**config.mk**
```make
export PLATFORM = ihp-sg13g2
export DESIGN_NAME = uengine_spi_master
export DESIGN_NICKNAME = d
export VERILOG_FILES = /design/src/rtl/uengine_spi_pkg.sv /design/src/rtl/uengine_spi_tick.sv /design/src/rtl/uengine_spi_master.sv
export SDC_FILE = /design/constraint.sdc
export NUM_CORES = 1
export LEC_CHECK = 0
export ABC_AREA = 1
export BUFFER_PORTS_ARGS = -buffer_cell sg13g2_buf_2
export CORE_UTILIZATION = 49
export DETAILED_ROUTE_END_ITERATION = 8
export GPL_TIMING_DRIVEN = 1
export PLACE_DENSITY = 0.8
export SLEW_MARGIN = 20
export SYNTH_ARGS = -nofsm -noshare
export SYNTH_HDL_FRONTEND = slang
export SYNTH_SLANG_ARGS = --single-unit
export TNS_END_PERCENT = 100
```
**constraint.sdc**
```tcl
create_clock -name SysClock -period 1.1 [get_ports SysClock]
set_input_delay 0.22 -clock SysClock [delete_from_list [all_inputs] [get_ports SysClock]]
set_output_delay 0.22 -clock SysClock [all_outputs]
set_load 0.02 [all_outputs]
```
**src/rtl/uengine_spi_pkg.sv**
```systemverilog
// Shared definitions for the uEngine SPI master.
// Holds the FSM state encoding, frame geometry and the command-frame
// field offsets used by the client stages that build SPI_TX words.
package uengine_spi_pkg;

  typedef enum logic [2:0] {
    ST_IDLE     = 3'd0,
    ST_SETUP    = 3'd1,
    ST_SHIFT_HI = 3'd2,
    ST_SHIFT_LO = 3'd3,
    ST_HOLD     = 3'd4,
    ST_DONE     = 3'd5
  } SpiState;

  localparam int FRAME_BITS = 32;
  localparam int RX_BITS    = 16;

  // Command frame layout: {op, chip[2:0], engine[3:0], reg[7:0], data[15:0]}
  localparam int OP_BIT     = 31;
  localparam int CHIP_LSB   = 28;
  localparam int ENGINE_LSB = 24;
  localparam int REG_LSB    = 16;

endpackage

```
**src/rtl/uengine_spi_tick.sv**
```systemverilog
// Half-period timer for the SPI master.
// Ports:
//   SysClock, SysReset_n : clock, async active-low reset
//   load                 : reload the counter with loadVal
//   loadVal[7:0]         : reload value (half-period minus one)
//   tick                 : high while the count is zero (phase may change)
module uengine_spi_tick (
  input  logic       SysClock,
  input  logic       SysReset_n,
  input  logic       load,
  input  logic [7:0] loadVal,
  output logic       tick
);

  logic [7:0] count;

  always_ff @(posedge SysClock or negedge SysReset_n) begin
    if (!SysReset_n)        count <= 8'd0;
    else if (load)          count <= loadVal;
    else if (count != 8'd0) count <= count - 8'd1;
  end

  // The owner reloads on the same edge it acts on tick, so tick lasts one cycle.
  assign tick = (count == 8'd0);

endmodule

```
**src/rtl/uengine_spi_master.sv**
```systemverilog
// uEngine SPI master: runs one 32-bit command frame per request (mode 0,
// MSB first) and returns the MISO bits sampled on the last 16 SCLK rises.
// Ports:
//   SysClock, SysReset_n  : clock, async active-low reset
//   SPI_TX[31:0]          : command frame, latched when a frame starts
//   SPI_START             : request, sampled only while idle
//   SPI_RX[15:0]          : returned data, valid with SPI_DONE
//   SPI_DONE              : one-cycle completion pulse
//   Busy                  : high whenever a frame is in progress
//   SPI_CS_n/SCLK/MOSI    : physical SPI outputs
//   SPI_MISO              : physical SPI input (registered once)
//   DebugExport[31:0]     : {22'b0, state, bit_count, sclk}
module uengine_spi_master
  import uengine_spi_pkg::*;
#(
  parameter int CLK_DIV = 4
) (
  input  logic                  SysClock,
  input  logic                  SysReset_n,
  input  logic [FRAME_BITS-1:0] SPI_TX,
  input  logic                  SPI_START,
  output logic [RX_BITS-1:0]    SPI_RX,
  output logic                  SPI_DONE,
  output logic                  Busy,
  output logic                  SPI_CS_n,
  output logic                  SPI_SCLK,
  output logic                  SPI_MOSI,
  input  logic                  SPI_MISO,
  output logic [31:0]           DebugExport
);

  localparam logic [7:0] HALF_M1 = 8'(CLK_DIV - 1);

  SpiState               state, nextState;
  logic [FRAME_BITS-2:0] shiftReg;  // bits still to send after the current MOSI bit
  logic [RX_BITS-1:0]    capture, rxReg;
  logic [5:0]            bitCount;
  logic                  csN, sclk, mosi, doneReg, misoSync, capPend;
  logic                  tick, divLoad, accept, riseStb, fallStb, finStb;

  uengine_spi_tick uTick (
    .SysClock   (SysClock),
    .SysReset_n (SysReset_n),
    .load       (divLoad),
    .loadVal    (HALF_M1),
    .tick       (tick)
  );

  always_ff @(posedge SysClock or negedge SysReset_n) begin
    if (!SysReset_n) state <= ST_IDLE;
    else             state <= nextState;
  end

  always_comb begin
    nextState = state;
    divLoad   = 1'b0;
    accept    = 1'b0;
    riseStb   = 1'b0;
    fallStb   = 1'b0;
    finStb    = 1'b0;
    case (state)
      ST_IDLE: begin
        // Keep the timer primed so SETUP lasts exactly H cycles.
        divLoad = 1'b1;
        if (SPI_START) begin
          accept    = 1'b1;
          nextState = ST_SETUP;
        end
      end
      ST_SETUP, ST_SHIFT_LO: if (tick) begin
        divLoad   = 1'b1;
        riseStb   = 1'b1;
        nextState = ST_SHIFT_HI;
      end
      ST_SHIFT_HI: if (tick) begin
        divLoad   = 1'b1;
        fallStb   = 1'b1;
        nextState = (bitCount == 6'(FRAME_BITS - 1)) ? ST_HOLD : ST_SHIFT_LO;
      end
      ST_HOLD: if (tick) begin
        divLoad   = 1'b1;
        finStb    = 1'b1;
        nextState = ST_DONE;
      end
      ST_DONE: nextState = ST_IDLE;
      default: nextState = ST_IDLE;
    endcase
  end

  always_ff @(posedge SysClock or negedge SysReset_n) begin
    if (!SysReset_n) begin
      misoSync <= 1'b0;
      capPend  <= 1'b0;
      shiftReg <= '0;
      capture  <= '0;
      rxReg    <= '0;
      bitCount <= 6'd0;
      csN      <= 1'b1;
      sclk     <= 1'b0;
      mosi     <= 1'b0;
      doneReg  <= 1'b0;
    end else begin
      misoSync <= SPI_MISO;
      doneReg  <= finStb;
      // Capture one cycle after the rise so the bit taken is the one the
      // synchroniser registered on the rise edge itself.
      capPend  <= riseStb;
      if (capPend) capture <= {capture[RX_BITS-2:0], misoSync};
      if (accept) begin
        shiftReg <= SPI_TX[FRAME_BITS-2:0];
        mosi     <= SPI_TX[OP_BIT];
        csN      <= 1'b0;
        bitCount <= 6'd0;
        capture  <= '0;
      end
      if (riseStb) sclk <= 1'b1;
      if (fallStb) begin
        sclk     <= 1'b0;
        bitCount <= bitCount + 6'd1;
        if (bitCount != 6'(FRAME_BITS - 1)) begin
          mosi     <= shiftReg[FRAME_BITS-2];
          shiftReg <= {shiftReg[FRAME_BITS-3:0], 1'b0};
        end
      end
      if (finStb) begin
        csN   <= 1'b1;
        mosi  <= 1'b0;
        rxReg <= capture;
      end
    end
  end

  assign SPI_RX      = rxReg;
  assign SPI_DONE    = doneReg;
  assign Busy        = (state != ST_IDLE);
  assign SPI_CS_n    = csN;
  assign SPI_SCLK    = sclk;
  assign SPI_MOSI    = mosi;
  assign DebugExport = {22'b0, state, bitCount, sclk};

endmodule

```
# After elaboration in Yosys (flattened, before gate mapping)
# Cells that the tools add are included.
[totals]
reg_bits = 86
[classes]
n_addsub = 2
reduce_logical = 12
muxes = 30
n_eq_ne = 10
[op_table]
columns = ["cell", "count"]
rows = [
  ["2-to-1 mux 31 bit", 3],
  ["2-to-1 mux 16 bit", 2],
  ["2-to-1 mux 8 bit", 2],
  ["2-to-1 mux 3 bit", 5],
  ["2-to-1 mux 1 bit", 14],
  ["2-to-1 mux 6 bit", 2],
  ["case mux 3 bit (4 select lines)", 1],
  ["nonzero test 2 bit", 5],
  ["zero test 8 bit", 1],
  ["!= test 2 bit, second input constant", 4],
  ["nonzero test 8 bit", 1],
  ["subtractor 8 x 1 -> 8 bit, second input constant", 1],
  ["adder 6 x 1 -> 6 bit, second input constant", 1],
  ["== test 3 x 2 -> 1 bit, second input constant", 2],
  ["== test 6 x 5 -> 1 bit, second input constant", 1],
  ["!= test 6 x 5 -> 1 bit, second input constant", 1],
  ["AND reduction 4 bit", 1],
  ["OR reduction 4 bit", 1],
  ["== test 3 x 1 -> 1 bit, second input constant", 1],
  ["== test 3 bit, second input constant", 1],
  ["zero test 3 bit", 1],
  ["nonzero test 3 bit", 1],
  ["case mux 1 bit (2 select lines)", 1],
  ["OR reduction 2 bit", 1],
]

# Depth between registers and ports, before layout
# Gate-level depths: netlist of the first run.
[depth]
depth_word = 6
mapped_depth = 10
ltp_nobuf = 9

# Modules after synthesis
# From an unflattened synthesis of the first run, not the netlist that was laid out.
[unflattened]
hier_cells = 567
hier_area_um2 = 8302.7
[modules_own_cells]
columns = ["module", "area_per_inst_um2", "seq_area_each_um2", "cells_each", "instances"]
rows = [
  ["uengine_spi_master", 7480.8, 3821.1, 505, 1],
  ["uengine_spi_tick", 821.9, 391.9, 62, 1],
]

# Least setup slack after synthesis of the first run
# Ideal clock, no wire load.
[synth_timing]
path_kind = "reg-to-reg"
start = "register state[1]"
end = "register shiftReg[17]"
stages_incl_launch_ff = 9
path_slack_ns = -0.118
period_less_slack_ns = 1.218
arrival_time_ns = 1.093
required_ns = 0.975
path_buffers = 2
path_cell_list = "dfrbpq_1 -> nor2_1 -> nand2_1 -> nor2b_1 -> buf_2 -> buf_1 -> nor2b_1 -> a21oi_1 -> a21oi_1"
[synth_between]
elab_chain_cells = 5
[synth_rtl]
columns = ["element", "line_no", "text"]
rows = [
  ["start: declaration", "uengine_spi_master.sv:34", "SpiState state, nextState;"],
  ["start signal: assignment", "uengine_spi_master.sv:51", "else state <= nextState;"],
  ["zero test 3 bit", "uengine_spi_master.sv:61", "case (state)"],
  ["2-to-1 mux 1 bit", "uengine_spi_master.sv:61", ""],
  ["2-to-1 mux 31 bit", "uengine_spi_master.sv:109", "if (accept) begin"],
  ["2-to-1 mux 31 bit", "uengine_spi_master.sv:120", "if (bitCount != 6'(FRAME_BITS - 1)) begin"],
  ["2-to-1 mux 31 bit *", "uengine_spi_master.sv:117", "if (fallStb) begin"],
  ["end signal: assignment", "uengine_spi_master.sv:110", "shiftReg <= SPI_TX[FRAME_BITS-2:0];"],
  ["end signal: assignment", "uengine_spi_master.sv:122", "shiftReg <= {shiftReg[FRAME_BITS-3:0], 1'b0};"],
  ["end: declaration", "uengine_spi_master.sv:35", "logic [FRAME_BITS-2:0] shiftReg;"],
]
# Mark *: on every way between the ends. The rest lies on a longest branch, timed or not.
# A chain may end at the register's enable or synchronous reset.

# Worst setup path in the final report of the first run
[layout_timing]
start = "register uTick.count[0]"
end = "register rxReg[3], in the netlist SPI_RX[3]"
[layout_between]
elab_chain_cells = 3
[layout_rtl]
columns = ["element", "line_no", "text"]
rows = [
  ["start: declaration", "uengine_spi_tick.sv:15", "logic [7:0] count;"],
  ["start signal: assignment", "uengine_spi_tick.sv:19", "else if (load) count <= loadVal;"],
  ["start signal: assignment", "uengine_spi_tick.sv:20", "else if (count != 8'd0) count <= count - 8'd1;"],
  ["zero test 8 bit", "uengine_spi_tick.sv:24", "assign tick = (count == 8'd0);"],
  ["2-to-1 mux 1 bit", "uengine_spi_master.sv:80", "ST_HOLD: if (tick) begin"],
  ["2-to-1 mux 1 bit", "uengine_spi_master.sv:61", ""],
  ["end signal: assignment", "uengine_spi_master.sv:128", "rxReg <= capture;"],
  ["end: declaration", "uengine_spi_master.sv:36", "logic [RX_BITS-1:0] capture, rxReg;"],
]
# No other way between the ends.

==> impl_metrics.tcl, run 1 <==
set metrics [dict create \
    outcome "finished with violations" \
    violated_checks "max-fanout violations, negative setup slack" \
    grt_antenna_before_repair 0 \
    synth.mux.area_fraction_pct 0 \
    placementRows 31 \
    critical_path_required_time_ns 1.30 \
    multi_input_area_mm2 0.00259 \
    p_leak_uw 0.363 \
    routed.top_layer "Metal4" \
    worst_path_max_delay_cell "sg13g2_dfrbpq_2" \
    critical_path.startpoint_type "register" \
    worst-setup-path-type "register to register" \
    synth_xor_area_share_pct 0.803 \
    hold_viol 0 \
    clock-root-buffer "sg13g2_buf_4" \
    power_density_mw_per_mm2 1060 \
    wl_metal3_um 5690 \
    syn2layout_area_growth_pct 32.6 \
    clock-sinks 86 \
    path_cells "nor2_2 > nand4_1 > buf_2 > nor4_2 > nand2_2 > buf_8 > buf_16 > o21ai_1" \
    vias_in_the_first_global_route 3482 \
    metal4_wl_post_dr_um 304 \
    finalSetupViolations 52 \
    dr.pass1.iters 4 \
    postSynthAreaPerCell_um2 16.3 \
    critical_path.n_buffers_inverters 3 \
    post_drt_wl_per_cell_um 22.6 \
    layout.filler_cells 671 \
    die_area_mm2 0.0245 \
    fin_ws_ns -0.0592 \
    synth_largest_area_cell "sg13g2_dfrbpq_1" \
    finish.utilization_pct 67.6 \
    sequential_cell_area_mm2 0.00423 \
    synth_seq_cells 86 \
    layout_common_cells "sg13g2_buf_2 (83), sg13g2_dfrbpq_1 (78), sg13g2_a21oi_1 (64)" \
    pin_count_of_the_biggest_net_entering_global_routing 17 \
    synth.yosys.warnings 1 \
    setup.worst_path.end_class "register" \
    finClkSkew_ns 0.00326 \
    worst-endpoint-arrival_ns 1.36 \
    number_of_max_fanout_violations_in_the_final_report 1 \
    synth_compound_gate_area_share_pct 13.0 \
    remaining_drc_errors 0 \
    boundary_pin_count 89 \
    grt_pass1_wl_um 21500 \
    initial_core_util_pct 51.0 \
    synth_area_leaders "sg13g2_dfrbpq_1 (58%), sg13g2_a21oi_1 (8.3%), sg13g2_nand2_1 (4.7%)" \
    synth_comb_area_leader "simple AND/OR/NAND/NOR gates" \
    global_route.usage.total_pct 7.71 \
    detail-route-antenna-nets 0 \
    count_of_vias_placed_by_the_detailed_router 3373 \
    cpLargestDelayFamily "simple AND/OR/NAND/NOR gates" \
    ir_worst_vdd_mv 23.2 \
    antenna_cells 0 \
    synth_sequential_area_ratio_pct 58.3 \
    synth_top_area_share_pct 58.3 \
    max_cap_violations 0 \
    overflow 0 \
    synth_cell_type_count 24 \
    wl_metal2_um 7930 \
    timing_worst_slew_pin_value_ns 0.234 \
    clkTransAtPathRegs_ns 0.03 \
    tritoncts.num_buffers 17 \
    synth.cell_area_mm2 0.00723 \
    cts_max_path_buffers 2 \
    dp.final_hpwl_um 10600 \
    worst_skew_pair.late_latency_ns 0.33 \
    core_area_mm2 0.0142 \
    io_buffer_count 66 \
    layout.cell_area.non_filler_mm2 0.00959 \
    layout.cells.most_common "sg13g2_buf_2" \
    fmax_mhz 863 \
    timing.hold.worst.class "primary input to register" \
    crit_path_max_fanout 8 \
    gp_congestion 0.504 \
    slowest_delay_ns 0.19 \
    rsz0062_at_grt "true" \
    die_height_um 156 \
    final_nets 643 \
    slew_violations 0 \
    h-tree-depth 4 \
    die-width_um 156 \
    drt-total-wl_um 13900 \
    num_tap_cells 0 \
    final_layout_size_suffix_gt1_share_pct 31.9 \
    slew_headroom_pct 90.7 \
    count_of_mapped_cells_out_of_synthesis 443 \
    placed_instance_area_mm2 0.00848 \
    initialDrtViolationCount 188 \
    yosys.area_share.simple_pct 19.7 \
    layout_min_cycle_time_ns 1.16 \
    clock_tree_from_tritoncts "done" \
    final_min_period_over_clock_period_pct 105 \
    avgViaCountPerCell 5.48 \
]
[layout make-up]
type	instances	share of cell area (%)
sequential	86	44.1
multi-input combinational	277	27.0
timing repair buffer	171	20.5
clock buffer	17	4.09
inverter	32	2.06
tie	22	1.67
clock inverter	10	0.568
[tightest hold or removal path, stage by stage]
cell and delay [ns]:
sg13g2_buf_2 0.06, sg13g2_nand2_1 0.04, sg13g2_a21oi_1 0.05
[where the power goes]
group	total (uW)	switching, uW	internal (uW)
clock network	1910	790	1120
logic	2680	1310	1370
registers	5580	297	5280
total	10200	2400	7770
[through the flow]
stage	setup WS (ns)	hold WS (ns)	setup TNS, ns	std cells	power [uW]
after floorplan	-0.0345	0.252	-1.10	464	6970
final	-0.0592	0.0762	-1.34	615	10200
after CTS	-0.0371	0.0694	-0.421	616	10000
after global routing	-0.155	0.0615	-6.79	615	10700
after detailed placement	-0.109	0.279	-2.99	574	7820
after global placement	-0.0567	0.267	-0.998	574	7690
[timing repair]
| item | 4_1_cts | 5_1_grt |
|---|---|---|
| resized for setup | 40 | 41 |
| setup buffers | 14 | 1 |
| endpoints found under the setup margin | 75 | 87 |
| pin swaps | 10 | 10 |
| endpoints found under the hold margin | 1 | 0 |
| hold buffers | 1 | 0 |
[synth_stat cells]
cell type / count
sg13g2_nor3_1: 2
sg13g2_nor4_2: 1
sg13g2_xor2_1: 2
sg13g2_a21o_1: 1
sg13g2_nand3_1: 30
sg13g2_and3_1: 1
sg13g2_nand4_1: 4
sg13g2_buf_8: 3
sg13g2_nand2b_1: 8
sg13g2_nand2_2: 2
sg13g2_nand2_1: 47
sg13g2_buf_4: 1
sg13g2_xnor2_1: 2
sg13g2_o21ai_1: 36
sg13g2_nor2b_1: 36
sg13g2_buf_2: 9
sg13g2_nor2_2: 1
sg13g2_buf_1: 34
sg13g2_tielo: 1
sg13g2_nor3_2: 1
sg13g2_a21oi_1: 66
sg13g2_dfrbpq_1: 86
sg13g2_nor2_1: 37
sg13g2_inv_1: 32
[final timing paths]
path / from / cells past startpoint / endpoint / slack (ns)
setup / recovery: uTick.count[0]$_DFFE_PN0P_ / 8 / SPI_RX[3]$_DFFE_PN0P_ / -0.06
hold / removal: SPI_TX[0] / 3 / shiftReg[0]$_DFF_PN0_ / 0.08
setup reg to reg: uTick.count[0]$_DFFE_PN0P_ / 8 / SPI_RX[3]$_DFFE_PN0P_ / -0.06
hold reg to reg: misoSync$_DFF_PN0_ / 2 / capture[0]$_DFFE_PN0P_ / 0.29
max in group asynchronous: SysReset_n / 3 / state[1]$_DFFE_PN0P_ / 0.62
min in group asynchronous: SysReset_n / 1 / capture[10]$_DFFE_PN0P_ / 0.11
[logic make-up (layout without fill, tap and decap cells)]
family,count (synthesis),in the layout
AOI/OAI and AO/OA,103,103
xor gates and xnor gates,4,4
buffers and inverters,79,230
DFF,86,86
other,1,22
and+or+nand+nor,170,170
[registers in the layout, indices dropped and copies added (netlist names), 3 cells and up]
signal       cells
bitCount         6
state            3
shiftReg        31
uTick.count      8
SPI_RX          16
capture         16
[metal layers]
metal / global-route usage [%] / vias to the layer above
Metal1: - / 1819
Metal3: 11.2 / 65
Metal2: 20.7 / 1489
Metal4: 0 / 0
Metal5: 0 / -
Note: power is estimated with default switching activity, not from simulation.
==> inputs of run 2 (changes only) <==
RECOVER_POWER = 25   (was default)
==> run 2 against run 1 <==
  * The flow still finishes with violations (max-fanout violations, negative setup slack)
  * Largest power group unchanged
  * Highest routed layer unchanged
  * Cell count did not move
  * Utilization shrank 0.090 points
  * Register-to-register slack hardly changed
  * Sequential share of layout area is 0.059 points higher
  * Worst setup slack about the same
  * Flip-flop and latch count unchanged
  * Clock power is essentially flat
==> impl_metrics.tcl, run 2 (same netlist as run 1, synthesis figures left out) <==
set metrics [dict create \
    max_cap_violations 0 \
    timing.hold.worst.class "primary input to register" \
    timing_worst_slew_pin_value_ns 0.234 \
    layout.cells.most_common "sg13g2_buf_2" \
    cts_max_path_buffers 2 \
    final_min_period_over_clock_period_pct 105 \
    drt-total-wl_um 13900 \
    cpLargestDelayFamily "simple AND/OR/NAND/NOR gates" \
    clock_tree_from_tritoncts "done" \
    fmax_mhz 863 \
    power_density_mw_per_mm2 1060 \
    final_nets 643 \
    rsz0062_at_grt "true" \
    hold-worst-slack_ns 0.0762 \
    clkTransAtPathRegs_ns 0.03 \
    largest_register_ff_count 31 \
    num_tap_cells 0 \
    critical_path_required_time_ns 1.30 \
    finClkSkew_ns 0.00321 \
    p_leak_uw 0.365 \
    layout_common_cells "sg13g2_buf_2 (80), sg13g2_dfrbpq_1 (78), sg13g2_a21oi_1 (64)" \
    path_cells "nor2_2 > nand4_1 > buf_2 > nor4_2 > nand2_2 > buf_8 > buf_16 > o21ai_1" \
    grt_pass1_wl_um 21500 \
    rr_worst_depth 8 \
    critical_path.startpoint_type "register" \
    finish.cell_count_without_fillers 615 \
    worst_path_max_delay_cell "sg13g2_dfrbpq_2" \
    dp.cells 574 \
    r2r_path_start "uTick.count[0]$_DFFE_PN0P_" \
    hold_viol 0 \
    gp_congestion 0.504 \
    worst_skew_pair.late_latency_ns 0.33 \
    dr.pass1.iters 4 \
    syn2layout_area_growth_pct 32.4 \
    slew_violations 0 \
    max_flop_register "shiftReg" \
    critical_path.n_buffers_inverters 3 \
    post_drt_wl_per_cell_um 22.6 \
    boundary_pin_count 89 \
    count_of_vias_placed_by_the_detailed_router 3371 \
    remaining_drc_errors 0 \
    layout_min_cycle_time_ns 1.16 \
    antenna_cells 0 \
    global_route.usage.total_pct 7.71 \
    whs_endpoint "shiftReg[0]$_DFF_PN0_" \
    detail-route-antenna-nets 0 \
    ff2ff_setup_slack_ns -0.06 \
    clock-sinks 86 \
    placementRows 31 \
    ir_worst_vdd_mv 23.2 \
    avgViaCountPerCell 5.48 \
    dp.final_hpwl_um 10600 \
    die_area_mm2 0.0245 \
    clock-root-buffer "sg13g2_buf_4" \
    outcome "finished with violations" \
    die_height_um 156 \
    holdPathStages 3 \
    number_of_max_fanout_violations_in_the_final_report 1 \
    finalSetupViolations 52 \
    pin_count_of_the_biggest_net_entering_global_routing 17 \
    core_area_mm2 0.0142 \
    final_layout_size_suffix_gt1_share_pct 31.2 \
    worst-endpoint-arrival_ns 1.36 \
    initialDrtViolationCount 202 \
    die-width_um 156 \
    slew_headroom_pct 90.7 \
    critical_path.reg2reg.endpoint "SPI_RX[3]$_DFFE_PN0P_" \
    vias_in_the_first_global_route 3482 \
    tritoncts.num_buffers 17 \
    fin_ws_ns -0.0590 \
    grt_antenna_before_repair 0 \
    h-tree-depth 4 \
    setup.worst_path.end_class "register" \
    crit_path_max_fanout 8 \
    io_buffer_count 66 \
    holdCritStartpoint "SPI_TX[0]" \
    violated_checks "max-fanout violations, negative setup slack" \
    dp_slack_ns -0.109 \
    slowest_delay_ns 0.19 \
    overflow 0 \
    initial_core_util_pct 51.0 \
    worst-setup-path-type "register to register" \
]
run 2: changes by cell type in the layout (fill, tap and decap cells not counted):
cell          previous run  this run
sg13g2_buf_4             7         6
sg13g2_buf_1            53        57
sg13g2_buf_2            83        80
run 2: worst max-delay path by stage:
stage                                    start                      end  slack (ns)  cells past startpoint
floorplan           uTick.count[0]$_DFFE_PN0P_  bitCount[3]$_DFFE_PN0P_       -0.03                      7
detailed placement        state[0]$_DFFE_PN0P_   shiftReg[18]$_DFF_PN0_       -0.11                     10
global route        uTick.count[0]$_DFFE_PN0P_   shiftReg[16]$_DFF_PN0_       -0.16                      9
CTS                       state[0]$_DFFE_PN0P_                     Busy       -0.04                      5
finish              uTick.count[0]$_DFFE_PN0P_    SPI_RX[3]$_DFFE_PN0P_       -0.06                      8
global placement    uTick.count[0]$_DFFE_PN0P_    SPI_RX[4]$_DFFE_PN0P_       -0.06                      7
run 2: area by class of cell:
cell class	instances	area (um^2)
tie	22	160
clock buffer	17	392
inverter	32	198
sequential	86	4230
timing repair buffer	171	1950
multi-input combinational	277	2590
clock inverter	10	54.4
fill	668	4600
run 2: metrics by stage:
step | utilization (%) | TNS [ns] | total power (uW) | area [um^2]
floorplan | - | -1.10 | 6970 | 7510
global placement | 59.8 | -0.998 | 7690 | 8480
detailed placement | 59.8 | -2.99 | 7820 | 8480
CTS | 65.6 | -0.421 | 10000 | 9300
global route | 67.5 | -6.79 | 10700 | 9570
finish | 67.5 | -1.34 | 10200 | 9570
run 2: per-layer routing:
metal	GRT usage [%]	up-vias	routed length (um)	part of all wire [%]
Metal5	0	-	0	0
Metal4	0	0	317	2.3
Metal3	11.2	69	5700	41
Metal2	20.7	1483	7890	57
Metal1	-	1819	-	-
run 2: where the power goes:
group | total, uW | internal, uW | switching (uW)
registers | 5580 | 5280 | 297
logic | 2670 | 1360 | 1310
clock network | 1910 | 1120 | 790
total | 10200 | 7770 | 2400
run 2: worst min-delay path, delay by kind of cell:
family	cells	cell delay, ns
buffers and inverters	1	0.06
AO/OA/AOI/OAI	1	0.05
AND/OR/NAND/NOR	1	0.04
run 2: timing repair:
item / CTS / global route
hold endpoints to repair: 1 / 0
hold buffers: 1 / 0
setup buffers: 14 / 1
resized for setup: 40 / 41
endpoints found under the setup margin: 75 / 87
gates cloned: 0 / 0
pin swaps: 10 / 10
==> inputs of run 3 (changes only) <==
BUFFER_PORTS_ARGS = -buffer_cell sg13g2_buf_1   (was -buffer_cell sg13g2_buf_2)
==> run 3 against run 2 <==
  * Clock power increased by 5%
  * Clock skew about the same
  * Routed wire length is 3.9% higher
  * Register-to-register slack lost 0.05 ns
  * Global-route usage increased by 0.18 points
  * Clock-buffer cell count increased by 5
  * Sequential share of layout area is 0.68 points lower
  * Flip-flop and latch count unchanged
  * Combinational power is essentially flat
  * Cell count up 1.3%
  * The run still ends with max-fanout violations, negative setup slack unresolved
==> impl_metrics.tcl, run 3 (same netlist as run 1, synthesis figures left out) <==
set metrics [dict create \
    power_density_mw_per_mm2 1060 \
    placementRows 31 \
    timing.hold.worst.class "primary input to register" \
    number_of_max_fanout_violations_in_the_final_report 1 \
    dp.final_hpwl_um 10600 \
    rsz0062_at_grt "true" \
    boundary_pin_count 89 \
    ir_worst_vdd_mv 16.7 \
    die_area_mm2 0.0245 \
    finish.cell_count_without_fillers 623 \
    outcome "finished with violations" \
    dp.cells 573 \
    hold_viol 0 \
    num_tap_cells 0 \
    overflow 0 \
    cts_max_path_buffers 2 \
    syn2layout_area_growth_pct 34.5 \
    largest_register_ff_count 31 \
    finClkSkew_ns 0.00300 \
    setup.worst_path.end_class "register" \
    io_buffer_count 66 \
    dr.pass1.iters 4 \
    slowest_delay_ns 0.19 \
    max_flop_register "shiftReg" \
    fin_ws_ns -0.106 \
    timing_worst_slew_pin_value_ns 0.241 \
    vias_in_the_first_global_route 3471 \
    slew_violations 0 \
    clock-sinks 86 \
    grt_use_metal3_pct 11.8 \
    layout_min_cycle_time_ns 1.21 \
    detail-route-antenna-nets 0 \
    h-tree-depth 4 \
    grt_antenna_before_repair 0 \
    die-width_um 156 \
    worst-setup-path-type "register to register" \
    finalSetupViolations 65 \
    layout.cells.most_common "sg13g2_buf_1" \
    finish.utilization_pct 68.6 \
    layout.filler_cells 639 \
    slew_headroom_pct 90.4 \
    p_leak_uw 0.360 \
    final_layout_size_suffix_gt1_share_pct 21.5 \
    cpLargestDelayFamily "simple AND/OR/NAND/NOR gates" \
    max_cap_violations 0 \
    clock-root-buffer "sg13g2_buf_4" \
    grt_util_metal4_pct 0 \
    critical_path.n_buffers_inverters 4 \
    worst-endpoint-arrival_ns 1.42 \
    worst_path_max_delay_cell "sg13g2_dfrbpq_2" \
    avgViaCountPerCell 5.49 \
    dp_slack_ns -0.107 \
    drt-total-wl_um 14400 \
    final_nets 646 \
    path_cells "nor2_2 > nand4_1 > buf_1 > nor3_2 > nand3_1 > buf_8 > buf_16 > buf_1 > nor2_2 > a21oi_2" \
    tritoncts.num_buffers 17 \
    initialDrtViolationCount 192 \
    initial_core_util_pct 51.0 \
    total_power_uw 10300 \
    remaining_drc_errors 0 \
    post_drt_wl_per_cell_um 23.2 \
    core_area_mm2 0.0142 \
    fmax_mhz 829 \
    grt_pass1_wl_um 22100 \
    clock_tree_from_tritoncts "done" \
    count_of_vias_placed_by_the_detailed_router 3423 \
    violated_checks "max-fanout violations, negative setup slack" \
    final_min_period_over_clock_period_pct 110 \
    layout_common_cells "sg13g2_buf_1 (134), sg13g2_dfrbpq_1 (78), sg13g2_a21oi_1 (56)" \
    timing.setup.tns_ns -4.20 \
    worst_skew_pair.late_latency_ns 0.34 \
    clkTransAtPathRegs_ns 0.04 \
    groute.layer.metal2.usage_pct 20.8 \
    crit_path_max_fanout 7 \
    critical_path_required_time_ns 1.32 \
    busiest_layer "Metal2" \
    antenna_cells 0 \
    critical_path.startpoint_type "register" \
    pin_count_of_the_biggest_net_entering_global_routing 17 \
    die_height_um 156 \
    global_route.usage.total_pct 7.90 \
    gp_congestion 0.515 \
]
==> run 3: cell count changes in the layout (fill, tap and decap cells not counted), sizes merged <==
| cell | delta |
|---|---|
| buf | +8 |
==> run 3: final timing paths <==
check,startpoint,end,slack [ns],cells after the start
min,SPI_TX[0],shiftReg[0]$_DFF_PN0_,0.08,3
max in group asynchronous,SysReset_n,shiftReg[0]$_DFF_PN0_,0.50,3
min reg2reg,misoSync$_DFF_PN0_,capture[0]$_DFFE_PN0P_,0.29,2
max,uTick.count[1]$_DFFE_PN0P_,shiftReg[30]$_DFF_PN0_,-0.11,10
max reg2reg,uTick.count[1]$_DFFE_PN0P_,shiftReg[30]$_DFF_PN0_,-0.11,10
min in group asynchronous,SysReset_n,capture[9]$_DFFE_PN0P_,0.28,2
==> run 3: worst register-to-register path: stages (launching register included) <==
cell and delay, ns:
sg13g2_dfrbpq_2 0.19, sg13g2_nor2_2 0.07, sg13g2_nand4_1 0.13, sg13g2_buf_1 0.11, sg13g2_nor3_2 0.08, sg13g2_nand3_1 0.13
sg13g2_buf_8 0.12, sg13g2_buf_16 0.08, sg13g2_buf_1 0.07, sg13g2_nor2_2 0.06, sg13g2_a21oi_2 0.03
==> run 3: through the flow <==
step / cell area (um^2) / hold slack (ns)
after floorplan: 7510 / 0.252
after global placement: 8610 / 0.272
after detailed placement: 8610 / 0.279
after CTS: 9410 / 0.0794
after global routing: 9720 / 0.0576
final: 9720 / 0.0810
==> run 3: layout make-up <==
type	instances	area [um^2]	share of cell area, %
tie	22	160	1.64
inverter	32	194	2.00
clock inverter	10	54.4	0.560
timing repair buffer	174	2010	20.7
multi-input combinational	277	2650	27.2
clock buffer	22	428	4.40
sequential	86	4230	43.5
==> run 3: metal layers <==
layer / wire length (um) / vias up / part of all wire (%)
Metal1: - / 1833 / -
Metal3: 6020 / 47 / 42
Metal4: 212 / 0 / 1.5
Metal5: 0 / - / 0
Metal2: 8210 / 1543 / 57
==> run 3: report_power, final <==
group,internal [uW],switching [uW]
combinational,1340,1340
clock,1170,822
sequential,5280,313
==> run 3: what timing repair did <==
action | 4_1_cts | 5_1_grt
setup buffers | 8 | 9
hold buffers | 1 | 0
setup endpoints to repair | 70 | 80
gates resized for setup | 38 | 37
pin swaps | 7 | 7
hold endpoints to repair | 1 | 0
